This run uses the ASAP7 PDK with modified .lib files. The gates' delay, capacitance and power values were changed, so the results differ from those of the original ASAP7. The other PDK files (.lef, .gds, wire RC) are unchanged.

`config.mk`:
```
export PLATFORM = asap7
export DESIGN_NAME = seg7_blink_decoder
export DESIGN_NICKNAME = d
export VERILOG_FILES = /design/src/rtl/seg7_blink_decoder.sv
export SDC_FILE = /design/constraint.sdc
export NUM_CORES = 1
export LEC_CHECK = 0
export ABC_AREA = 1
export BUFFER_PORTS_ARGS = -buffer_cell BUFx4_ASAP7_75t_R
export CAP_MARGIN = 20
export CELL_PAD_IN_SITES_DETAIL_PLACEMENT = 0
export CELL_PAD_IN_SITES_GLOBAL_PLACEMENT = 1
export CORE_ASPECT_RATIO = 2
export CORE_UTILIZATION = 45
export CORNER = TC
export CTS_BUF_LIST = BUFx4_ASAP7_75t_R BUFx8_ASAP7_75t_R BUFx16f_ASAP7_75t_R
export DETAILED_ROUTE_END_ITERATION = 7
export PLACE_DENSITY_LB_ADDON = 0.25
export SLEW_MARGIN = 10
export SYNTH_ARGS = -nofsm -noshare
export SYNTH_HDL_FRONTEND = slang
export SYNTH_SLANG_ARGS = --single-unit
export TC_NLDM_LIB_FILES = /design/modified/asap7sc7p5t_AO_RVT_TT_nldm_211120.lib /design/modified/asap7sc7p5t_INVBUF_RVT_TT_nldm_220122.lib /design/modified/asap7sc7p5t_OA_RVT_TT_nldm_211120.lib /design/modified/asap7sc7p5t_SIMPLE_RVT_TT_nldm_211120.lib /design/modified/asap7sc7p5t_SEQ_RVT_TT_nldm_220123.lib
```
`constraint.sdc`:
```
# times in ps, capacitances in fF
create_clock -name clk -period 400 [get_ports clk]
set_input_delay 80 -clock clk [delete_from_list [all_inputs] [get_ports clk]]
set_output_delay 80 -clock clk [all_outputs]
set_load 10 [all_outputs]
```
`src/rtl/seg7_blink_decoder.sv`:
```
// Seven-segment receive monitor: samples A..G, debounces, decodes to a
// character code and classifies it as steady, blinking, blank or unknown.
//
// Ports:
//   clk, reset        : rising-edge clock, async active-high reset
//   A..G              : segment lines, active-high, clk domain
//   char_code[4:0]    : decoded character (31 = unknown, 0 when idle)
//   char_valid        : a recognised character is lit right now
//   blinking          : the character is alternating with blank phases
//   blank             : all segments off
//   pattern_err       : one-cycle pulse when an unknown lit pattern is accepted
module seg7_blink_decoder #(
  parameter int STABLE_CYCLES = 1,
  parameter int MAX_GAP       = 4,
  parameter int MAX_ON        = 64
) (
  input  logic       clk,
  input  logic       reset,
  input  logic       A,
  input  logic       B,
  input  logic       C,
  input  logic       D,
  input  logic       E,
  input  logic       F,
  input  logic       G,
  output logic [4:0] char_code,
  output logic       char_valid,
  output logic       blinking,
  output logic       blank,
  output logic       pattern_err
);

  localparam int RW = $clog2(STABLE_CYCLES + 1);
  localparam int GW = $clog2(MAX_GAP + 2);
  localparam int OW = $clog2(MAX_ON + 2);

  localparam logic [RW-1:0] RUN_ACC = RW'(STABLE_CYCLES - 1);
  localparam logic [RW-1:0] RUN_SAT = RW'(STABLE_CYCLES);
  localparam logic [GW-1:0] GAP_LIM = GW'(MAX_GAP);
  localparam logic [GW-1:0] GAP_SAT = GW'(MAX_GAP + 1);
  localparam logic [OW-1:0] ON_LIM  = OW'(MAX_ON);
  localparam logic [OW-1:0] ON_SAT  = OW'(MAX_ON + 1);
  localparam logic [4:0]    CODE_BAD = 5'd31;

  typedef enum logic [2:0] {
    S_BLANK,
    S_STEADY,
    S_GAP,
    S_BLINK_ON,
    S_BLINK_OFF,
    S_ERROR
  } state_t;

  function automatic logic [4:0] seg_decode(input logic [6:0] p);
    logic [4:0] c;
    case (p)
      7'b1111110: c = 5'd0;
      7'b0110000: c = 5'd1;
      7'b1101101: c = 5'd2;
      7'b1111001: c = 5'd3;
      7'b0110011: c = 5'd4;
      7'b1011011: c = 5'd5;
      7'b1011111: c = 5'd6;
      7'b1110000: c = 5'd7;
      7'b1111111: c = 5'd8;
      7'b1111011: c = 5'd9;
      7'b1110111: c = 5'd10;
      7'b0011111: c = 5'd11;
      7'b1001110: c = 5'd12;
      7'b0111101: c = 5'd13;
      7'b1001111: c = 5'd14;
      7'b1000111: c = 5'd15;
      7'b1100111: c = 5'd16;
      7'b0110111: c = 5'd17;
      7'b0001110: c = 5'd18;
      7'b0111110: c = 5'd19;
      default:    c = CODE_BAD;
    endcase
    return c;
  endfunction

  logic [6:0]    seg_d, seg_q;
  logic [RW-1:0] run_d, run_q;
  state_t        state_d, state_q;
  logic [4:0]    chr_d, chr_q;
  logic [6:0]    errpat_d, errpat_q;
  logic [GW-1:0] gap_d, gap_q;
  logic [OW-1:0] on_d, on_q;
  logic [4:0]    code_d, code_q;
  logic          valid_d, valid_q;
  logic          blink_d, blink_q;
  logic          blank_d, blank_q;
  logic          perr_d, perr_q;

  logic [4:0] dec;
  logic       is_blank;
  logic       is_inv;
  logic       accept;
  logic       acc_blank;
  logic       acc_inv;
  logic       acc_val;
  logic       same;
  logic       gap_to;
  logic       on_to;
  logic       go_err;

  assign seg_d = {A, B, C, D, E, F, G};

  // Run length of seg_q minus one; saturation keeps the
  // acceptance event to a single edge per run.
  always_comb begin
    if (seg_d != seg_q) begin
      run_d = '0;
    end else if (run_q == RUN_SAT) begin
      run_d = run_q;
    end else begin
      run_d = run_q + 1'b1;
    end
  end

  assign dec       = seg_decode(seg_q);
  assign is_blank  = (seg_q == 7'b0000000);
  assign is_inv    = !is_blank && (dec == CODE_BAD);
  assign accept    = (run_q == RUN_ACC);
  assign acc_blank = accept && is_blank;
  assign acc_inv   = accept && is_inv;
  assign acc_val   = accept && !is_blank && !is_inv;
  assign same      = (dec == chr_q);

  // Counter already at its limit means the phase running
  // through this edge is one cycle too long.
  assign gap_to = (gap_q >= GAP_LIM);
  assign on_to  = (on_q >= ON_LIM);

  // Acceptance on an expiry edge is handled as if the timeout
  // had already happened, so the new pattern is never lost.
  always_comb begin
    state_d  = state_q;
    chr_d    = chr_q;
    errpat_d = errpat_q;
    perr_d   = 1'b0;
    go_err   = 1'b0;
    gap_d    = (gap_q == GAP_SAT) ? gap_q : gap_q + 1'b1;
    on_d     = (on_q == ON_SAT) ? on_q : on_q + 1'b1;
    case (state_q)
      S_BLANK: begin
        if (acc_inv) begin
          go_err = 1'b1;
        end else if (acc_val) begin
          state_d = S_STEADY;
          chr_d   = dec;
        end
      end
      S_STEADY: begin
        if (acc_inv) begin
          go_err = 1'b1;
        end else if (acc_blank) begin
          state_d = S_GAP;
          gap_d   = '0;
        end else if (acc_val) begin
          chr_d = dec;
        end
      end
      S_GAP, S_BLINK_OFF: begin
        if (acc_inv) begin
          go_err = 1'b1;
        end else if (acc_val) begin
          if (same && !gap_to) begin
            state_d = S_BLINK_ON;
            on_d    = '0;
          end else begin
            state_d = S_STEADY;
            chr_d   = dec;
          end
        end else if (gap_to) begin
          state_d = S_BLANK;
        end
      end
      S_BLINK_ON: begin
        if (acc_inv) begin
          go_err = 1'b1;
        end else if (acc_blank) begin
          state_d = on_to ? S_GAP : S_BLINK_OFF;
          gap_d   = '0;
        end else if (acc_val && !same) begin
          state_d = S_STEADY;
          chr_d   = dec;
        end else if (on_to) begin
          state_d = S_STEADY;
        end
      end
      S_ERROR: begin
        if (acc_blank) begin
          state_d = S_BLANK;
        end else if (acc_val) begin
          state_d = S_STEADY;
          chr_d   = dec;
        end else if (acc_inv && (seg_q != errpat_q)) begin
          perr_d   = 1'b1;
          errpat_d = seg_q;
        end
      end
      default: begin
        state_d = S_BLANK;
      end
    endcase
    if (go_err) begin
      state_d  = S_ERROR;
      perr_d   = 1'b1;
      errpat_d = seg_q;
    end
  end

  always_comb begin
    code_d  = chr_d;
    valid_d = 1'b0;
    blink_d = 1'b0;
    blank_d = 1'b0;
    case (state_d)
      S_BLANK: begin
        code_d  = 5'd0;
        blank_d = 1'b1;
      end
      S_STEADY: begin
        valid_d = 1'b1;
      end
      S_GAP: begin
        blank_d = 1'b1;
      end
      S_BLINK_ON: begin
        valid_d = 1'b1;
        blink_d = 1'b1;
      end
      S_BLINK_OFF: begin
        blink_d = 1'b1;
        blank_d = 1'b1;
      end
      S_ERROR: begin
        code_d = CODE_BAD;
      end
      default: begin
        code_d  = 5'd0;
        blank_d = 1'b1;
      end
    endcase
  end

  always_ff @(posedge clk or posedge reset) begin
    if (reset) begin
      seg_q    <= '0;
      run_q    <= '0;
      state_q  <= S_BLANK;
      chr_q    <= '0;
      errpat_q <= '0;
      gap_q    <= '0;
      on_q     <= '0;
      code_q   <= '0;
      valid_q  <= 1'b0;
      blink_q  <= 1'b0;
      blank_q  <= 1'b1;
      perr_q   <= 1'b0;
    end else begin
      seg_q    <= seg_d;
      run_q    <= run_d;
      state_q  <= state_d;
      chr_q    <= chr_d;
      errpat_q <= errpat_d;
      gap_q    <= gap_d;
      on_q     <= on_d;
      code_q   <= code_d;
      valid_q  <= valid_d;
      blink_q  <= blink_d;
      blank_q  <= blank_d;
      perr_q   <= perr_d;
    end
  end

  assign char_code   = code_q;
  assign char_valid  = valid_q;
  assign blinking    = blink_q;
  assign blank       = blank_q;
  assign pattern_err = perr_q;

endmodule

```
`asap7_excerpts/config.mk`:
```
# Excerpt of asap7/config.mk
# The design's config.mk overrides what is set with ?=.
export DONT_USE_CELLS          = *x1p*_ASAP7* *xp*_ASAP7*
export DONT_USE_CELLS          += SDF* ICG*
export IO_PLACER_H             ?= M4
export IO_PLACER_V             ?= M5
export MIN_ROUTING_LAYER       ?= M2
export MIN_CLK_ROUTING_LAYER   ?= M4
export MAX_ROUTING_LAYER       ?= M7
```
`asap7_excerpts/tech.lef`:
```
# Excerpt of asap7/lef/asap7_tech_1x_201209.lef
LAYER M2
  TYPE ROUTING ;
  DIRECTION HORIZONTAL ;
  WIDTH 0.018 ;
  PITCH 0.045 0.036 ;
END M2
LAYER M3
  TYPE ROUTING ;
  DIRECTION VERTICAL ;
  PITCH 0.036 ;
  WIDTH 0.018 ;
END M3
LAYER M4
  TYPE ROUTING ;
  DIRECTION HORIZONTAL ;
  PITCH 0.048 ;
  WIDTH 0.024 ;
END M4
LAYER M5
  TYPE ROUTING ;
  DIRECTION VERTICAL ;
  PITCH 0.048 ;
  WIDTH 0.024 ;
END M5
LAYER M6
  TYPE ROUTING ;
  DIRECTION HORIZONTAL ;
  PITCH 0.064 ;
  WIDTH 0.032 ;
END M6
LAYER M7
  TYPE ROUTING ;
  DIRECTION VERTICAL ;
  PITCH 0.064 ;
  WIDTH 0.032 ;
  TYPE ROUTING ;
  DIRECTION VERTICAL ;
END M7
# Excerpt of asap7/lef/asap7sc7p5t_28_R_1x_220121a.lef
SITE asap7sc7p5t
  CLASS CORE ;
  SIZE 0.054 BY 0.270 ;
END asap7sc7p5t
```
`asap7_excerpts/setRC.tcl`:
```
# Excerpt of asap7/setRC.tcl
# kohm/um and fF/um, for estimates until the routed wires are extracted.
set_layer_rc -layer M2 -resistance 4.62311E-02 -capacitance 1.84542E-01
set_layer_rc -layer M3 -resistance 3.63251E-02 -capacitance 1.53955E-01
set_layer_rc -layer M4 -resistance 2.03083E-02 -capacitance 1.89434E-01
set_layer_rc -layer M5 -resistance 1.93005E-02 -capacitance 1.71593E-01
set_layer_rc -layer M6 -resistance 1.18619E-02 -capacitance 1.76146E-01
set_layer_rc -layer M7 -resistance 1.25311E-02 -capacitance 1.47030E-01
set_wire_rc -signal -resistance 3.23151E-02 -capacitance 1.73323E-01
set_wire_rc -clock -resistance 5.13971E-02 -capacitance 1.44549E-01
```
`asap7_excerpts/modified/cells.lib`:
```
/* Modified .lib (not the original ASAP7 values) */
/* An excerpt, not the whole library; the values are the modified ones that the flow read. Cells:
   for some kinds of gate, the type with the most total area after synthesis of run 1. Some cells of
   the worst setup path after synthesis of run 1 are included. Delay tables are given for some arcs
   of that path, cut to the rows and columns near its slews and loads. Of an arc's conditions, only
   those that set its delay on the path are kept. The other tables are samples, cut to their first
   index points. Units and nominal conditions, the same in each file, are given once. Other cells,
   attributes and tables are omitted. */
/* /design/modified/asap7sc7p5t_AO_RVT_TT_nldm_211120.lib (modified) */
library (asap7sc7p5t_AO_RVT_TT_nldm_211120) {
  delay_model : table_lookup;
  capacitive_load_unit (1,ff);
  leakage_power_unit : "1pW";
  time_unit : "1ps";
  voltage_unit : "1V";
  nom_voltage : 0.7;
  lu_table_template (delay_template_7x7_x1) {
    variable_1 : input_net_transition;
    variable_2 : total_output_net_capacitance;
  }
  cell (AO21x1_ASAP7_75t_R) {
    area : 0.08748;
    leakage_power () {
      value : 81.2931;
    }
    pin (Y) {
      direction : output;
      function : "(A1 * A2) + (B)";
      timing () {
        related_pin : "B";
        timing_sense : positive_unate;
        timing_type : combinational;
        when : "(!A1 * A2)";
        cell_fall (delay_template_7x7_x1) {
          index_1 ("10, 20, 40");
          index_2 ("0.72, 1.44");
          values ( \
            "18.5291, 21.0923", \
            "20.6786, 23.2248", \
            "24.311, 26.9431" \
          );
        }
      }
    }
    pin (A1) {
      direction : input;
      capacitance : 0.461501;
    }
    pin (A2) {
      direction : input;
      capacitance : 0.473117;
    }
    pin (B) {
      direction : input;
      capacitance : 0.473712;
    }
  }
}
/* /design/modified/asap7sc7p5t_INVBUF_RVT_TT_nldm_220122.lib (modified) */
library (asap7sc7p5t_INVBUF_RVT_TT_nldm_211120) {
  lu_table_template (delay_template_7x7_x1) {
    variable_1 : input_net_transition;
    variable_2 : total_output_net_capacitance;
  }
  cell (BUFx12f_ASAP7_75t_R) {
    area : 0.26244;
    leakage_power () {
      value : 663.021;
    }
    pin (Y) {
      direction : output;
      function : "A";
      timing () {
        related_pin : "A";
        timing_sense : positive_unate;
        timing_type : combinational;
        cell_fall (delay_template_7x7_x1) {
          index_1 ("40, 80, 160");
          index_2 ("5.76, 11.52, 23.04");
          values ( \
            "29.2441, 31.8264, 36.1069", \
            "37.9036, 40.6967, 45.1697", \
            "49.7311, 52.81, 57.7021" \
          );
        }
      }
    }
    pin (A) {
      direction : input;
      capacitance : 2.53031;
    }
  }
  cell (INVx1_ASAP7_75t_R) {
    area : 0.04374;
    leakage_power () {
      value : 50.1356;
    }
    pin (Y) {
      direction : output;
      function : "!A";
      timing () {
        related_pin : "A";
        timing_sense : negative_unate;
        timing_type : combinational;
        cell_fall (delay_template_7x7_x1) {
          index_1 ("10, 20");
          index_2 ("0.72, 1.44");
          values ( \
            "9.48701, 12.4963", \
            "12.4305, 16.4504" \
          );
        }
      }
    }
    pin (A) {
      direction : input;
      capacitance : 0.737714;
    }
  }
}
/* /design/modified/asap7sc7p5t_OA_RVT_TT_nldm_211120.lib (modified) */
library (asap7sc7p5t_OA_RVT_TT_nldm_211120) {
  lu_table_template (delay_template_7x7_x1) {
    variable_1 : input_net_transition;
    variable_2 : total_output_net_capacitance;
  }
  cell (OAI21x1_ASAP7_75t_R) {
    area : 0.11664;
    leakage_power () {
      value : 109.266;
    }
    pin (Y) {
      direction : output;
      function : "(!A1 * !A2) + (!B)";
      timing () {
        related_pin : "A2";
        timing_sense : negative_unate;
        timing_type : combinational;
        cell_rise (delay_template_7x7_x1) {
          index_1 ("10, 20");
          index_2 ("0.72, 1.44");
          values ( \
            "12.0416, 14.9709", \
            "14.583, 17.725" \
          );
        }
      }
    }
    pin (A1) {
      direction : input;
      capacitance : 1.04566;
    }
    pin (A2) {
      direction : input;
      capacitance : 0.895347;
    }
    pin (B) {
      direction : input;
      capacitance : 1.17565;
    }
  }
}
/* /design/modified/asap7sc7p5t_SIMPLE_RVT_TT_nldm_211120.lib (modified) */
library (asap7sc7p5t_SIMPLE_RVT_TT_nldm_211120) {
  lu_table_template (delay_template_7x7_x1) {
    variable_1 : input_net_transition;
    variable_2 : total_output_net_capacitance;
  }
  power_lut_template (power_template_7x7_x1) {
    variable_1 : input_transition_time;
    variable_2 : total_output_net_capacitance;
  }
  cell (AND2x4_ASAP7_75t_R) {
    area : 0.1458;
    pin (Y) {
      direction : output;
      function : "(A * B)";
      timing () {
        related_pin : "B";
        timing_sense : positive_unate;
        timing_type : combinational;
        cell_fall (delay_template_7x7_x1) {
          index_1 ("20, 40");
          index_2 ("2.88, 5.76, 11.52");
          values ( \
            "22.1702, 25.0455, 29.8542", \
            "28.1161, 31.0509, 36.0556" \
          );
        }
      }
    }
    pin (A) {
      direction : input;
      capacitance : 1.22738;
    }
    pin (B) {
      direction : input;
      capacitance : 1.1837;
    }
  }
  cell (AND3x1_ASAP7_75t_R) {
    area : 0.08748;
    leakage_power () {
      value : 121.92;
    }
    pin (Y) {
      direction : output;
      function : "(A * B * C)";
    }
    pin (A) {
      direction : input;
      capacitance : 0.707706;
    }
    pin (B) {
      direction : input;
      capacitance : 0.663618;
    }
    pin (C) {
      direction : input;
      capacitance : 0.662748;
    }
  }
  cell (NAND2x1_ASAP7_75t_R) {
    area : 0.08748;
    leakage_power () {
      value : 90.3231;
    }
    pin (Y) {
      direction : output;
      function : "(!A) + (!B)";
    }
    pin (A) {
      direction : input;
      capacitance : 0.861459;
    }
    pin (B) {
      direction : input;
      capacitance : 0.861588;
    }
  }
  cell (NAND2x2_ASAP7_75t_R) {
    area : 0.1458;
    pin (Y) {
      direction : output;
      function : "(!A) + (!B)";
      timing () {
        related_pin : "B";
        timing_sense : negative_unate;
        timing_type : combinational;
        cell_rise (delay_template_7x7_x1) {
          index_1 ("5, 10, 20");
          index_2 ("1.44, 2.88, 5.76");
          values ( \
            "8.55846, 11.6375, 17.5814", \
            "10.295, 13.3457, 19.2224", \
            "13.4508, 16.9193, 22.8014" \
          );
        }
      }
    }
    pin (A) {
      direction : input;
      capacitance : 1.67218;
    }
    pin (B) {
      direction : input;
      capacitance : 1.77438;
    }
  }
  cell (NOR2x1_ASAP7_75t_R) {
    area : 0.08748;
    leakage_power () {
      value : 94.3722;
    }
    pin (Y) {
      direction : output;
      function : "(!A * !B)";
      internal_power () {
        related_pin : "B";
        rise_power (power_template_7x7_x1) {
          index_1 ("5, 10");
          index_2 ("0.72, 1.44, 2.88");
          values ( \
            "0.152814, 0.155809, 0.157961", \
            "0.14797, 0.152578, 0.153856" \
          );
        }
      }
    }
    pin (A) {
      direction : input;
      capacitance : 1.19162;
    }
    pin (B) {
      direction : input;
      capacitance : 1.21044;
    }
  }
  cell (NOR3x2_ASAP7_75t_R) {
    area : 0.2916;
    pin (Y) {
      direction : output;
      function : "(!A * !B * !C)";
      timing () {
        related_pin : "C";
        timing_sense : negative_unate;
        timing_type : combinational;
        cell_fall (delay_template_7x7_x1) {
          index_1 ("20, 40");
          index_2 ("2.88, 5.76");
          values ( \
            "17.6976, 22.1402", \
            "23.5427, 28.6507" \
          );
        }
      }
    }
    pin (A) {
      direction : input;
      capacitance : 3.16879;
    }
    pin (B) {
      direction : input;
      capacitance : 3.09893;
    }
    pin (C) {
      direction : input;
      capacitance : 2.85871;
    }
  }
  cell (OR2x6_ASAP7_75t_R) {
    area : 0.17496;
    leakage_power () {
      value : 287.448;
    }
    pin (Y) {
      direction : output;
      function : "(A) + (B)";
    }
    pin (A) {
      direction : input;
      capacitance : 0.955754;
    }
    pin (B) {
      direction : input;
      capacitance : 0.942745;
    }
  }
  cell (OR4x1_ASAP7_75t_R) {
    area : 0.10206;
    pin (Y) {
      direction : output;
      function : "(A) + (B) + (C) + (D)";
      timing () {
        related_pin : "A";
        timing_sense : positive_unate;
        timing_type : combinational;
        cell_fall (delay_template_7x7_x1) {
          index_1 ("5, 10, 20");
          index_2 ("1.44, 2.88");
          values ( \
            "32.2577, 38.1784", \
            "32.9527, 38.9022", \
            "35.058, 40.9839" \
          );
        }
      }
    }
    pin (A) {
      direction : input;
      capacitance : 0.560404;
    }
    pin (B) {
      direction : input;
      capacitance : 0.518744;
    }
    pin (C) {
      direction : input;
      capacitance : 0.51491;
    }
    pin (D) {
      direction : input;
      capacitance : 0.533198;
    }
  }
  cell (TIEHIx1_ASAP7_75t_R) {
    area : 0.04374;
    leakage_power () {
      value : 1.16619;
    }
    pin (H) {
      direction : output;
      function : "1";
    }
  }
  cell (XOR2x2_ASAP7_75t_R) {
    area : 0.16038;
    leakage_power () {
      value : 181.864;
    }
    pin (Y) {
      direction : output;
      function : "(A * !B) + (!A * B)";
      timing () {
        related_pin : "B";
        timing_sense : positive_unate;
        timing_type : combinational;
        when : "!A";
        cell_fall (delay_template_7x7_x1) {
          index_1 ("5, 10");
          index_2 ("2.88, 5.76");
          values ( \
            "26.0489, 31.187", \
            "27.2027, 32.3508" \
          );
        }
      }
      internal_power () {
        related_pin : "B";
        when : "!A";
        rise_power (power_template_7x7_x1) {
          index_1 ("5, 10");
          index_2 ("1.44, 2.88");
          values ( \
            "0.138641, 0.142977", \
            "0.136679, 0.141254" \
          );
        }
      }
    }
    pin (A) {
      direction : input;
      capacitance : 1.05896;
    }
    pin (B) {
      direction : input;
      capacitance : 1.11784;
    }
  }
}
/* /design/modified/asap7sc7p5t_SEQ_RVT_TT_nldm_220123.lib (modified) */
library (asap7sc7p5t_SEQ_RVT_TT_nldm_220123) {
  lu_table_template (delay_template_7x7) {
    variable_1 : input_net_transition;
    variable_2 : total_output_net_capacitance;
  }
  power_lut_template (passive_power_template_7x1) {
    variable_1 : input_transition_time;
  }
  cell (DFFASRHQNx1_ASAP7_75t_R) {
    area : 0.37908;
    leakage_power () {
      value : 300.097;
    }
    pin (QN) {
      direction : output;
      function : "IQN";
      timing () {
        related_pin : "CLK";
        timing_sense : non_unate;
        timing_type : rising_edge;
        cell_fall (delay_template_7x7) {
          index_1 ("5, 10");
          index_2 ("1.44, 2.88");
          values ( \
            "68.5969, 79.315", \
            "70.6323, 81.3556" \
          );
        }
      }
    }
    pin (CLK) {
      direction : input;
      capacitance : 0.555479;
      internal_power () {
        when : "(!D * !RESETN * !SETN * !QN)";
        rise_power (passive_power_template_7x1) {
          index_1 ("5, 10, 20");
          values ( \
            "0.240313, 0.237697, 0.233305" \
          );
        }
      }
    }
    pin (D) {
      direction : input;
      capacitance : 0.674015;
    }
    pin (RESETN) {
      direction : input;
      capacitance : 0.887748;
    }
    pin (SETN) {
      direction : input;
      capacitance : 1.29534;
    }
    ff (IQN,IQNN) {
      clear : "!SETN";
      clocked_on : "CLK";
      next_state : "!D";
      preset : "!RESETN";
    }
  }
}
```
(results with the modified .lib)
Word-level counts from Yosys, hierarchy flattened
Cells that the tools add are included.
Widths: inputs -> output; s select.
{ "totals": {"ff_bits": 42, "in_bits": 9, "out_inout_bits": 9, "wordCells": 135} }
{ "op_classes": {"add_sub_neg": 3, "order_cmp": 2, "n_eq_ne": 38, "muxes": 55, "bitwise": 1, "n_reduce_logical": 24} }
{ "ops": {"columns": ["operator", "n"], "rows": [
  ["$pmux 5 s20", 1],
  ["$eq 7x7->1 const B", 14],
  ["$mux 7", 10],
  ["$mux 3", 18],
  ["$mux 5", 10],
  ["$eq 7x6->1 const B", 5],
  ["$pmux 5 s5", 1],
  ["$eq 3x3->1 const B", 5],
  ["$pmux 3 s5", 1],
  ["$ne 7x7->1", 2],
  ["$eq 3x2->1 const B", 4],
  ["$mux 1", 12],
  ["$pmux 5 s2", 1],
  ["$logic_and 1x1->1", 8],
  ["$reduce_or 2->1", 4],
  ["$add 7x1->7 const B", 1],
  ["$eq 7x4->1 const B", 1],
  ["$eq 7x5->1 const B", 1],
  ["$ge 7x7->1 const B", 1],
  ["$logic_not 7->1", 1],
  ["$eq 3x1->1 const B", 2],
  ["$eq 5x5->1", 1],
  ["$eq 5x5->1 const B", 1],
  ["$reduce_or 5->1", 1],
  ["other kinds (12)", 17]
]} }

Longest topological paths before layout
Gate-level depths: netlist of run 1.
{ "logic_depth": {"depth_word": 15, "ltp_mapped": 17, "depth_no_buf": 15} }

Least setup slack after synthesis of run 1
Ideal clock, no wire load.
{ "synth_timing": {"kind": "register to register", "from": "register seg_q[4]", "to": "register code_q[0] (netlist: char_code[0])", "setup_time_ps": 29.1, "arrival_ps": 402.8, "required_time_ps": 370.9, "path_slack_ps": -31.9, "stages_incl_launch_ff": 17, "path_buffers": 2, "synth_period_minus_slack_ps": 431.9, "path_cell_list": "DFFASRHQNx1 BUFx12f NOR2x2 INVx1 OR4x1 NAND2x2 NOR2x2 INVx4 NOR3x2 AND2x4 NAND2x2 AND2x4 OAI21x1 AO21x1 BUFx6f XOR2x2 OAI21x1"} }
{ "synth_between": {"elab_chain_len": 15, "word_cells_on_any_way": 67, "classes_between": "27 x eq/ne; 28 x mux; 12 x reduce/logical"} }
{ "synth_rtl": {"columns": ["element", "line_no", "rtl"], "rows": [
  ["from (decl)", "82", "logic [6:0] seg_d, seg_q;"],
  ["from (signal assigned)", "263", "seg_q <= seg_d;"],
  ["$eq 7x6->1 (tied with other cells)", "56", "case (p)"],
  ["$pmux 5 s20", "56", null],
  ["$eq 5x5->1", "123", "assign is_inv = !is_blank && (dec == CODE_BAD);"],
  ["$logic_and 1x1->1", "123", null],
  ["$logic_not 1->1", "127", "assign acc_val = accept && !is_blank && !is_inv;"],
  ["$logic_and 1x1->1", "127", null],
  ["$logic_and 1x1->1", "185", "end else if (acc_val && !same) begin"],
  ["$mux 3", "185", null],
  ["$mux 3", "182", "end else if (acc_blank) begin"],
  ["$mux 3", "180", "if (acc_inv) begin"],
  ["$pmux 3 s5", "145", "case (state_q)"],
  ["$mux 3 *", "207", "if (go_err) begin"],
  ["via state_d[2]", "84", "state_t state_d, state_q;"],
  ["$eq 3x2->1 (tied with other cells)", "219", "case (state_d)"],
  ["$reduce_or 4->1 (no line)", null, null],
  ["$pmux 5 s2 *", "219", null],
  ["via code_d[0]", "89", "logic [4:0] code_d, code_q;"],
  ["to (signal assigned)", "270", "code_q <= code_d;"],
  ["to (decl)", "89", null]
]} }
Mark *: on every way through the listed nets, which the timed path passes. The rest lies on a longest branch.
A chain may end at the register's enable or synchronous reset.

Worst setup path in the final report of run 1
{ "layout_timing": {"from": "register seg_q[6]", "to": "register code_q[1] (netlist: char_code[1])"} }
{ "layout_between": {"elab_chain_len": 15, "word_cells_on_any_way": 67, "classes_between": "27 x eq/ne; 28 x mux; 12 x reduce/logical"} }
{ "layout_rtl": {"columns": ["element", "line_no"], "rows": [
  ["$eq 7x6->1 (tied with other cells)", "56"],
  ["$pmux 5 s20", "56"],
  ["$eq 5x5->1", "123"],
  ["$logic_and 1x1->1", "123"],
  ["$logic_not 1->1", "127"],
  ["$logic_and 1x1->1", "127"],
  ["$logic_and 1x1->1", "185"],
  ["$mux 3", "185"],
  ["$mux 3", "182"],
  ["$mux 3", "180"],
  ["$pmux 3 s5", "145"],
  ["$mux 3", "207"],
  ["$eq 3x2->1 (tied with other cells)", "219"],
  ["$reduce_or 4->1 (no line)", null],
  ["$pmux 5 s2 *", "219"],
  ["via code_d[1]", "89"]
]} }
Marks and branches as above.

Cells and area after synthesis of run 1, for the excerpt's cell types
{ "synth_cell_usage": {"columns": ["cell_type", "n", "area_um2"], "rows": [
  ["DFFASRHQNx1", 42, 15.921],
  ["XOR2x2", 19, 3.047],
  ["NOR2x1", 31, 2.712],
  ["NAND2x1", 26, 2.274],
  ["AO21x1", 23, 2.012],
  ["INVx1", 40, 1.750],
  ["NAND2x2", 12, 1.750],
  ["OAI21x1", 14, 1.633],
  ["AND3x1", 10, 0.875],
  ["BUFx12f", 3, 0.787],
  ["NOR3x2", 2, 0.583],
  ["AND2x4", 3, 0.437],
  ["OR2x6", 2, 0.350],
  ["OR4x1", 1, 0.102],
  ["TIEHIx1", 1, 0.044],
  ["types not in the excerpt (23)", 88, 10.906],
  ["all cells", 317, 45.183]
]} }

Cell delays on the worst setup path before layout of run 1
Ideal clock, no wire load.
{ "synth_launch": {"kind": "register to register", "launch_clk_at_ps": 0.0} }
{ "synth_arcs": {"columns": ["cell_type", "pins", "edges", "input_slew_ps", "output_load_fF", "arc_delay_ps", "out_arrival_ps"], "rows": [
  ["DFFASRHQNx1", "CLK->QN", "rise->fall", 0.0, 2.53, 74.7, 74.7],
  ["BUFx12f", "A->Y", "fall->fall", 42.0, 12.38, 32.6, 107.3],
  ["NOR2x2", "A->Y", "fall->rise", 14.7, 1.92, 11.8, 119.0],
  ["INVx1", "A->Y", "rise->fall", 13.5, 1.36, 13.5, 132.5],
  ["OR4x1", "A->Y", "fall->fall", 15.3, 1.77, 35.5, 168.0],
  ["NAND2x2", "B->Y", "fall->rise", 19.3, 2.44, 15.6, 183.6],
  ["NOR2x2", "B->Y", "rise->fall", 19.4, 7.47, 20.3, 203.9],
  ["INVx4", "A->Y", "fall->rise", 29.8, 4.82, 19.7, 223.6],
  ["NOR3x2", "C->Y", "rise->fall", 22.5, 3.00, 18.6, 242.2],
  ["AND2x4", "B->Y", "fall->fall", 20.5, 4.44, 23.9, 266.1],
  ["NAND2x2", "B->Y", "fall->rise", 12.0, 2.47, 13.2, 279.3],
  ["AND2x4", "B->Y", "rise->rise", 19.8, 7.04, 26.6, 305.8],
  ["OAI21x1", "B->Y", "rise->fall", 19.6, 0.47, 11.8, 317.6],
  ["AO21x1", "B->Y", "fall->fall", 13.1, 1.30, 21.3, 338.9],
  ["BUFx6f", "A->Y", "fall->fall", 11.4, 3.55, 19.8, 358.7],
  ["XOR2x2", "B->Y", "fall->fall", 9.3, 4.48, 29.9, 388.6],
  ["OAI21x1", "A2->Y", "fall->rise", 19.1, 0.67, 14.2, 402.8]
]} }
{ "synth_capture": {"arrival_ps": 402.8, "required_time_ps": 370.9, "path_slack_ps": -31.9} }

(results with the modified .lib)
==> summary by stage, run 1 <==
Logic synthesis
The post-synthesis instance area is 45.2 sq um. For this run, the register share of the synthesized area comes to 0.352. The most instantiated library cell after synthesis is DFFASRHQNx1. After synthesis the netlist holds a flip-flop and latch count of 42. The share of the synthesized area in the top cell type is 0.352. Counting flops with an async set or reset pin after synthesis yields a share of 1.00. Averaged over all synthesized cells, the footprint is 0.143 sq um. The warning count from the yosys run is 1.

The leading register cell type out of synthesis is DFFASRHQNx1. Counting every instance in the synthesized netlist gives 317. The synthesized netlist contains 38 unique library cells.

The cell taking the most area after synthesis is DFFASRHQNx1. After synthesis, the cell types taking the most area are DFFASRHQNx1 35%, XOR2x2 6.7%, NOR2x1 6.0%. In the synthesized netlist, the cells that appear most often are 42 x DFFASRHQNx1, 40 x INVx1, 31 x NOR2x1, 26 x NAND2x1, 23 x AO21x1.

Critical path
In this run the worst setup path begins at seg_q[6]. The worst setup path is launched from a register. The kind of end point of the critical path is a register. In this run the critical register-to-register path is launched from seg_q[6].

On the critical path, the stage with the largest delay is an instance of DFFASRHQNx1. The critical path contains buffers and inverters numbering 3 combined. By startpoint and endpoint, the worst setup path is classified as reg2reg. Among cell families on the critical path, the largest total delay comes from simple AND/OR/NAND/NOR gates. The cell count along the critical path is 15.

The critical path goes through BUFx6f > INVx8 > NOR3x2 > NAND2x1 > NAND3x2 > NOR2x2 > BUFx6f > AOI21x1 > XOR2x2 > NOR2x2 > NAND3x1 > NAND2x1 > AOI211x1 > XOR2x2 > OAI21x1. The endpoint identified for the worst register-to-register timing path is char_code[1]. In this design, the stage delay of the slowest critical-path cell is 82 ps. The slack of the worst reg-to-reg path is -29 ps. For the worst setup path, the data arrival time is 471 ps. At the worst endpoint, the required time is 442 ps. The length in cells of the worst reg-to-reg path is 15. The critical-path maximum fanout is 6.

Place
At the end of routability-driven placement, the weighted congestion stood at 0.509. At the placement stage, the worst setup path has a slack of -36.3 ps. Summing all placed instances gives a cell area of 55.1 sq um.

Once placement completed, the tool counted placed cells totaling 518. The half-perimeter wire length of the detailed placement result is 625 um. The count of buffers inserted at the top-level ports is 17.

Route
The number of optimization iterations in the first detailed-route pass is 3. Once detail routing completed, the nets flagged for antenna violations numbered 0. Wires add up to 751 um. After detailed routing, the average wire length per cell comes to 1.41 um. After the first detailed-routing iteration, the DRC count stood at 43. The total vias in the final route is 2,932. The ratio of routed vias to standard cells is 5.52.

For this run, design rule violations remaining after detail routing come to 0. The total routed wire length on the M2 layer is 265 um. The routed wire length on M4 is 30 um. In the detailed route, the total length drawn on M3 is 425 um.

Clock tree
TritonCTS built the clock tree. TritonCTS created 5 clock buffers. CTS built an H-tree with a depth of 2. The buffer type at the clock tree root is BUFx4.

The later pin in the worst-skew pair is clocked with a latency of 62 ps. Counting along the longest clock path gives a buffer depth of 2. After clock tree synthesis, the clock-pin slew on the worst setup and hold paths is 28 ps.

The number of sinks on the clock net is 42. The total of hold buffers inserted after clock tree synthesis is 0.

Timing
For this run, the top clock speed supported by timing is 2330 MHz. The clock period minus worst slack is 429 ps. The worst-case headroom to the max-slew limit is 0.499. Across all hold checks on the routed design, the worst slack comes to 21.9 ps. Setup repair after global routing could not meet its margin everywhere. The number of failing setup endpoints in the final timing report is 8.

On the final layout, the worst clock skew is 3.88 ps. The actual slew at the worst max-slew pin is 160 ps. The number of endpoints with negative hold slack in the final report is 0.

For the final routed database, the setup TNS stands at -156 ps. The fraction of the cycle the final worst path needs is 1.07. The max-slew violation total from the final report came to 0. Setup slack on the critical path of the routed design comes to -29.2 ps.

Worst hold path
Along the worst hold path, the cell count comes to 1. The worst hold path terminates at seg_q[0]. The class of the worst hold path is in2reg. In this run the most critical hold path is launched from G.

Power
The internal power of the cells is 0.000280 W. The part of the total power dissipated in combinational logic is 0.502. The share of total power dissipated in the clock network is 0.130. In this run the power spent charging and discharging nets is 0.000235 W.

For this design the ratio of total power to cell area is 9030 mW/mm^2. The leakage power total is 41.9 nW. The switching part of the total is 0.456. The sequential fraction of design power is 0.368. The peak ir drop on the vdd network is 2.24 mV.

Final layout
After filler insertion, the fill cell instance count of the layout stands at 533. For this run, the post-layout net count is 436. The share of layout cells above drive strength 1 is 0.396. The number of antenna diodes in the final layout is 0. Relative to the synthesized area, the layout overhead comes to 26.1%. The final non-filler cell total is 531. With fillers left out, the area of the finished cells amounts to 57.0 sq um.

GRT
The total routing resource utilization after global routing is 0.0685. The M4 track utilization from global routing is 0.0113. The wire length of the first global-routing pass is 1.29 mm. In the global route stage, M3 resource usage came out at 0.150. In the global route stage, M2 resource usage came out at 0.142. The peak-usage layer in the global routing report is M3.

The largest net degree at the start of global routing is 26. The sum of overflow across all layers after global routing is 0. The via count of the first global-routing pass is 2,867.

Floorplan
The width of the chip is 9.09 um. The core area is 98.6 sq um. The floorplan step defined a die boundary enclosing 147 sq um. In this run the core area contains 52 standard-cell rows. In this run the count of I/O pins placed on the die edge is 18. For this configuration, the core starts out at a cell density of 0.458. The die span in y is 16.2 um.

Outcome
The run finished, with violations left. The checks that failed: negative setup slack.

Job
The reported max-cap violation count is 0.
cells in the final DEF, fill, tap and decap left out, types with 2 or more instances in the layout:
cell	instances
BUFx6f	12
DFFASRHQNx1	42
NAND2x2	13
NAND3x2	3
AND2x4	4
AO21x1	23
NOR3x2	2
OR3x1	3
AOI21x1	9
AND2x2	7
NAND2x1	25
NAND3x1	2
AOI22x1	9
NOR2x1	29
NOR2x2	11
OR2x6	2
TIEHIx1	42
INVx1	36
AND5x1	3
INVx4	2
AO31x2	2
INVx3	3
OA211x2	2
OR2x2	2
XOR2x2	19
BUFx3	48
AND3x1	10
NOR3x1	7
BUFx4	22
INVx2	9
OAI21x1	14
power groups by stage:
stage               registers (W)  logic [W]  clock network (W)
floorplan                0.000185   0.000222                  0
global placement         0.000192   0.000249                  0
detailed placement       0.000193   0.000250                  0
CTS                      0.000189   0.000254          0.0000692
global route             0.000192   0.000271          0.0000718
finish                   0.000189   0.000259          0.0000668
timing repair:
action                                  CTS  global route
pin swaps                                10            21
cloned                                    0             1
gates resized for setup                   3             9
endpoints found under the setup margin   21            24
setup buffers                             4             1
cells by family (layout without fill, tap and decap cells):
logic type             count (synthesis)  in the layout  synth area share
flip-flops                            42             42             0.352
other                                  1             42          0.000968
AO/OA/AOI/OAI                         62             62             0.157
buffers and inverters                 67            135             0.103
XOR/XNOR                              20             20            0.0710
AND/OR/NAND/NOR                      125            126             0.315
worst max-delay path by stage:
stage | end | slack (ps)
floorplan | char_code[0] | -29
global placement | char_code[0] | -26
detailed placement | char_code[1] | -36
CTS | char_code[1] | -29
global route | char_code[1] | -43
finish | char_code[1] | -29
state kept, by name (all words and copies together) (netlist names):
signal / cells
blank: 1
blinking: 1
char_code: 5
char_valid: 1
chr_q: 5
errpat_q: 7
gap_q: 3
on_q: 7
pattern_err: 1
run_q: 1
seg_q: 7
state_q: 3
metal layers:
layer,part of all wire,vias to the layer above
M7,0,-
M2,0.35,1635
M1,-,1174
M5,0.039,0
M3,0.57,103
M6,0,0
M4,0.040,20
cell type report:
cell class                 instances  area (sq um)  share of cell area
tie                               42          1.84              0.0322
clock inverter                     1        0.0729             0.00128
tap                              104          3.03              0.0532
timing repair buffer              78          7.80               0.137
inverter                          50          2.57              0.0450
clock buffer                       6         0.685              0.0120
sequential                        42          15.9               0.279
multi-input combinational        208          25.1               0.440
metrics by stage:
stage	power (W)	utilization
floorplan	0.000407	-
global placement	0.000441	0.559
detailed placement	0.000443	0.559
CTS	0.000513	0.572
global route	0.000535	0.578
finish	0.000515	0.578
(Power assumes the default switching activity.)
==> inputs of run 2 (changes only) <==
ABC_AREA = unset   (was 1)
(results with the modified .lib)
==> run 2 against run 1 <==
Compared with the run above:
- the run still ends with negative setup slack unresolved
- core utilization up 1.2 points
- clock skew down 0.25 ps
- worst setup slack improved by 9.2 ps
- combinational power decreased by 44%
- critical path depth fell by 5
- final area is 4.9% lower
- sequential cell count unchanged
- critical path type unchanged
==> summary by stage, run 2 <==
Timing
Dividing the final minimum period by the clock period gives 1.05. The timing-limited maximum frequency is 2380 MHz. Setup violations remaining at the end of the flow were counted as 12. Counting I/O delays and the setup requirement, the final critical path takes 420 ps. For the final database, setup skew stands at 3.63 ps. At the pin with the least slew margin, the transition time is 120 ps. The number of endpoints with negative hold slack in the final report came to 0.

Hold timing on the final database bottoms out at a slack of 21.9 ps. The max-slew violation total from the final report is 0. Setup slack on the critical path of the routed design comes to -20.1 ps. Setup repair after global routing could not meet its margin everywhere.

The worst-case headroom to the max-slew limit is 0.626.

Outcome
The checks that failed: negative setup slack. The flow ran to the end, but the final reports show violations.

Clock tree
The buffer type at the clock tree root is BUFx4. CTS saw 42 sinks. The TritonCTS clock tree is done. TritonCTS created 5 clock buffers.

The clock edge transition at the registers on the reported setup and hold paths is 28 ps. The later pin in the worst-skew pair is clocked with a latency of 62 ps. The clock tree synthesis step divided the H-tree into 2 levels.

Hold repair after CTS inserted 0 buffers. The clock passes through at most 2 buffers.

Final layout
The largest registers in the layout are errpat_q (7), on_q (7), seg_q (7). The area growth from synthesis to layout is 27.5%. Leaving out fill and tap cells, the most frequent cells in the layout are 42 x DFFASRHQNx1, 42 x TIEHIx1, 41 x BUFx3.

The share of layout cells above drive strength 1 is 0.419. The net count of the finished layout is 409. The final non-filler cell total is 501. The number of antenna repair diodes is 0. The post-route cell area is 54.2 sq um.

Route
After detailed routing, the number of remaining DRC violations is 0. The number of optimization iterations in the first detailed-route pass is 4. Detailed routing placed a total of 575 um of wire on M3. After detailed routing, the average wire length per cell comes to 1.72 um. The total routed wire length on the M2 layer is 227 um. In the detailed route, the total length drawn on M4 is 33 um. After detailed routing, the total wire length is 861 um. The total vias in the final route is 3,009. In this run, the number of DRC markers left after iteration 0 of detailed routing was 15. The count of nets left with antenna violations once routing finished came out at 0. After detailed routing, the number of vias per cell comes to 6.01.

Logic synthesis
The cell area that synthesis handed to floorplanning was 42.5 sq um. Summed over all instances, the cell type with the most area after synthesis is DFFASRHQNx1. For this run, the register share of the synthesized area comes to 0.375. The share of synthesized area in the top cell type comes to 0.375. Ranked by total cell area, the synthesized netlist is headed by DFFASRHQNx1 37%, XOR2x2 6.0%, AND2x2 3.5%. The proportion of register bits with asynchronous set or reset after synthesis is 1.00. The register bit total from synthesis is 42.

The most instantiated library cell after synthesis is DFFASRHQNx1. For this run, the leading register cell type out of synthesis is DFFASRHQNx1. The cell count after synthesis is 296.

The warning count from the yosys run is 1. Sorting the synthesized cells by how often they occur yields 42 x DFFASRHQNx1, 34 x INVx1, 17 x AND2x2, 17 x AND3x1, 16 x XOR2x2. Synthesis instantiated 41 different standard cells from the library. After synthesis, the mean cell area works out to 0.144 sq um.

Critical path
The critical-path maximum fanout is 8. The kind of cell adding the most delay to the critical path is simple AND/OR/NAND/NOR gates. Traced cell by cell, the critical path runs through BUFx3 > AND3x1 > AND4x1 > AO211x2 > NOR3x2 > XNOR2x2 > OR5x1 > OAI21x1 > AO221x1 > AO21x2. For the worst setup path, the data required time is 444 ps. The setup path with the least slack is of type reg2reg. The critical path crosses 10 cells after its start point.

On the worst path, the slowest cell contributes a delay of 94 ps. The largest individual stage delay along the critical path comes from the cell DFFASRHQNx1. Measured in cells, the most critical reg-to-reg path has a length of 10. The kind of end point of the critical path is a register.

For the worst setup path, the data arrival time is 464 ps. Together, buffers and inverters on the worst path number 1. The worst setup path is launched from a register.

GRT
The sum of overflow across all layers after global routing is 0. In this run the most used layer during global routing was M3. The via count of the first global-routing pass is 3,049. The first global-routing pass estimated 1.39 mm of wire.

Entering global routing, the biggest net connects 26 pins. The M3 global-route usage is 0.223. The total routing resource utilization after global routing is 0.0802. The M4 track utilization from global routing is 0.0149. The M2 track demand over resource in global routing is 0.113.

Floorplan
The die span in y is 15.7 um. The die is 8.87 um wide. Pin placement for this block handled 18 I/O pins. In this run the standard cell core region covers 91.9 sq um. In this run the core area contains 50 standard-cell rows. The initial utilization of the core area, before any placement, comes to 0.463. The floorplan step defined a die boundary enclosing 140 sq um.

Place
The count of buffers inserted at the top-level ports is 17. The weighted congestion reported at the end of routability-driven placement is 0.550. The half-perimeter wire length of the detailed placement result is 713 um. The placed instance area is 51.7 sq um. The number of placed instances, taps included, is 484.

Worst hold path
The worst hold path belongs to the class in2reg. The hold-critical path depth is 1.

Power
The power density over the cells is 6600 mW/mm^2. The peak ir drop on the vdd network is 1.85 mV. The completed layout was analyzed and its total power is 0.000358 W. The leakage power total is 40.1 nW.

Job
The reported max-cap violation count is 0.
[run 2: routing by layer]
metal	part of all wire	up-vias
M1	-	1192
M2	0.26	1690
M3	0.67	104
M4	0.038	23
M5	0.029	0
M6	0	0
M7	0	-
[run 2: layout make-up]
class                      instances  area, sq um
tie                               42         1.84
fill                             543         37.7
clock inverter                     1       0.0729
inverter                          36         1.75
tap                              100         2.92
clock buffer                       7        0.714
timing repair buffer              74         7.58
multi-input combinational        199         23.4
sequential                        42         15.9
[run 2: cells by family (layout without fill, tap and decap cells)]
kind of cell / Yosys count / count (layout) / share of synthesized area
flops: 42 / 42 / 0.375
simple gates: 119 / 119 / 0.278
compound gates: 58 / 58 / 0.176
xor+xnor: 22 / 22 / 0.0837
other cells: 1 / 42 / 0.00103
buf+inv: 54 / 118 / 0.0864
[run 2: per-stage QoR]
step / utilization / worst slack, ps / setup TNS [ps]
after detailed placement: 0.563 / -11.8 / -56.0
after CTS: 0.584 / -15.1 / -98.2
after floorplan: - / 0.534 / 0
after global placement: 0.563 / -9.98 / -46.6
after global routing: 0.590 / -31.8 / -286
final: 0.590 / -20.1 / -135
[run 2: what timing repair did]
| action | CTS | global route |
|---|---|---|
| gates resized for setup | 9 | 8 |
| setup buffers | 7 | 3 |
| setup endpoints to repair | 10 | 22 |
| cloned | 0 | 1 |
| pin swaps | 12 | 3 |
[run 2: path summary, 6_finish.rpt]
check / from / end / slack (ps)
max in group asynchronous: reset / chr_q[3] / 263
worst max register to register: seg_q[6] / char_code[2] / -20
worst min register to register: errpat_q[2] / errpat_q[2] / 66
min in group asynchronous: reset / gap_q[1] / 42
worst min-delay path: E / seg_q[2] / 22
worst max-delay path: seg_q[6] / char_code[2] / -20
[run 2: where the power goes]
part | switching [W] | total [W] | internal [W]
clock network | 0.0000454 | 0.0000686 | 0.0000233
registers | 0.0000232 | 0.000143 | 0.000120
logic | 0.0000765 | 0.000146 | 0.0000691
total | 0.000145 | 0.000358 | 0.000213
==> inputs of run 3 (changes only) <==
CTS_BUF_LIST = unset   (was BUFx4_ASAP7_75t_R BUFx8_ASAP7_75t_R BUFx16f_ASAP7_75t_R)
(results with the modified .lib)
==> run 3 against run 2 <==
Compared with the run above:
- the run still ends with negative setup slack unresolved
- worst setup slack better by 0.085 ps
- sequential power about the same
- clock-buffer cell count unchanged
- final area is 0.32% lower
- fmax about the same
- clock power down 4.5%
- global-route usage shrank 0.077 points
- clock skew increased by 0.16 ps
- cell count increased by 0.20%
- non-clock buffer count grew 1
- core utilization is 0.19 points lower
- critical path depth is the same
- largest cell class unchanged
- largest power group is now sequential cells
==> summary by stage, run 3 (synthesis results as in run 2) <==
Final layout
The largest registers in the layout are errpat_q (7), on_q (7), seg_q (7). Measured on the finished design, the core utilization comes to 0.588. The library cells used most frequently in the layout, excluding fill and tap cells, are 45 x BUFx3, 42 x DFFASRHQNx1, 42 x TIEHIx1. The library cell used most frequently in the layout, excluding fill and tap cells, is BUFx3. The count of cells in the finished layout, fillers not included, comes to 502.

At the end of the flow, the number of nets in the layout was 410. The growth of design area from synthesis to finish is 27.1%. The number of antenna repair diodes is 0.

In the final layout, the share of cells above drive strength 1 is 0.415.

Floorplan
The floorplan step set the die height to 15.7 um. 18 I/O pins were placed. The number of standard-cell rows in the floorplan is 50.

The initial standard-cell utilization of the core is 0.463. The overall die area is 140 sq um. The width of the chip is 8.87 um. The core area is 91.9 sq um.

Place
At the placement stage, the worst setup path has a slack of -11.8 ps. The cell total after placement is 484. The half-perimeter wire length of the detailed placement result is 713 um. The count of buffers inserted at the top-level ports is 17. The congestion estimate from routability-driven global placement came to 0.550.

Route
After detailed routing, the average wire length per cell comes to 1.72 um. The total vias in the final route is 3,037. The total routed wirelength is 865 um. The ratio of routed vias to standard cells is 6.05.

The count of nets left with antenna violations once routing finished came out at 0. The number of optimization iterations in the first detailed-route pass is 4. The number of design-rule violations left by the first detailed-router iteration is 17.

After detailed routing, the number of remaining DRC violations is 0.

Clock tree
The total of hold buffers inserted after clock tree synthesis is 0. The TritonCTS clock tree is done. The longest clock path from root to sink contains 2 buffers. In this run the clock root is driven by a BUFx4. The number of levels in the clock H-tree is 2. The TritonCTS buffer count is 5.

Clock latency on the worst-skew pair, taken at its later pin, is 62 ps. The number of sinks on the clock net is 42. The clock edge transition at the registers on the reported setup and hold paths is 28 ps.

Worst hold path
Along the worst hold path, the cell count comes to 1. The end of the worst hold path is seg_q[5]. The class of the worst hold path is in2reg. The beginning of the worst hold path is B.

Power
Summed over all cells, the static leakage comes to 39.8 nW. The internal portion of the total power is 0.000208 W. The power density over the cells is 6500 mW/mm^2. The share of total power dissipated in sequential elements is 0.409. The switching power is 0.000143 W. The share of total power dissipated in combinational logic is 0.404. Of the total power, the share spent switching nets is 0.408. Of the total power, the clock network draws 0.187. The peak ir drop on the vdd network is 1.82 mV.

Timing
Setup repair after global routing could not meet its margin everywhere. The worst-case headroom to the max-slew limit is 0.627. The timing-limited maximum frequency is 2380 MHz. The clock period minus worst slack is 420 ps. The fraction of the cycle the final worst path needs is 1.05. Once routing completed, OpenROAD measured the worst setup slack at -20.0 ps. The max-slew violation total from the final report is 0. The number of endpoints with negative hold slack in the final report is 0.

The worst-case clock skew is 3.79 ps. Setup violations remaining at the end of the flow were counted as 12. The actual slew at the worst max-slew pin is 119 ps.

Outcome
The checks that failed: negative setup slack. The run finished, with violations left.

Critical path
The endpoint identified for the worst register-to-register timing path is char_code[2]. The element type at the critical path start is a register. The arrival time at the worst endpoint is 464 ps.

Measured in cells, the most critical reg-to-reg path has a length of 10. The critical path class is reg2reg. The kind of end point of the critical path is a register. The critical-path maximum fanout is 6. The launch point of the worst reg-to-reg path is seg_q[6]. For the worst setup path, the data required time is 444 ps.

The slack of the worst reg-to-reg path is -20 ps.

GRT
The total routing resource utilization after global routing is 0.0795. The wire length of the first global-routing pass is 1.38 mm. The sum of overflow across all layers after global routing is 0. The largest net degree at the start of global routing is 26. The via count of the first global-routing pass was 3,049.

Job
The tool flagged a number of max-cap violations equal to 0.
[run 3: repair_timing]
item,CTS,global route
pin swaps,1,11
setup buffers,4,5
endpoints found under the setup margin,9,19
gates cloned,0,1
gates resized for setup,0,13
[run 3: layer usage]
| layer | part of all wire | wire [um] | GRT usage | up-vias |
|---|---|---|---|---|
| M7 | 0 | 0 | 0 | - |
| M6 | 0 | 0 | 0 | 0 |
| M5 | 0.030 | 26 | 0.0263 | 0 |
| M4 | 0.038 | 33 | 0.0149 | 24 |
| M3 | 0.67 | 577 | 0.220 | 113 |
| M2 | 0.26 | 227 | 0.112 | 1707 |
| M1 | - | - | - | 1193 |
[run 3: critical path, stage by stage (launching register included)]
cell and delay [ps]:
DFFASRHQNx1 96, BUFx3 43, AND3x1 24, AND4x1 20, AO211x2 27, OR4x1 41
XOR2x2 25, OR4x1 44, OAI21x1 31, AO221x1 31, AO21x2 20
[run 3: worst max path at each step]
| stage | startpoint | to | slack [ps] |
|---|---|---|---|
| 2_1_floorplan | seg_q[4] | char_code[0] | 0.5 |
| 3_3_place_gp | seg_q[1] | char_code[2] | -10 |
| 3_5_place_dp | seg_q[6] | char_code[4] | -12 |
| 4_1_cts | seg_q[6] | char_code[2] | -16 |
| 5_1_grt | seg_q[6] | char_code[2] | -32 |
| 6_report | seg_q[6] | char_code[2] | -20 |
[run 3: cell type report]
class,instances,area [sq um]
fill,532,37.8
multi-input combinational,199,23.4
sequential,42,15.9
timing repair buffer,75,7.49
tap,100,2.92
tie,42,1.84
inverter,36,1.72
clock buffer,7,0.656
clock inverter,1,0.0729
[run 3: through the flow]
| stage | setup TNS, ps | cell area (sq um) | hold WS, ps | total power [W] |
|---|---|---|---|---|
| after global routing | -302 | 54.0 | 17.7 | 0.000365 |
| after global placement | -46.6 | 51.7 | 67.1 | 0.000281 |
| after floorplan | 0 | 44.3 | 65.0 | 0.000256 |
| final | -139 | 54.0 | 21.8 | 0.000351 |
| after CTS | -73.3 | 52.8 | 20.1 | 0.000348 |
| after detailed placement | -56.0 | 51.7 | 68.8 | 0.000282 |
[run 3: power groups by stage]
stage          clock network, W  logic [W]  registers [W]
4_1_cts               0.0000678   0.000138       0.000143
6_report              0.0000655   0.000142       0.000144
5_1_grt               0.0000717   0.000148       0.000145
3_5_place_dp                  0   0.000136       0.000146
2_1_floorplan                 0   0.000114       0.000142
3_3_place_gp                  0   0.000135       0.000146
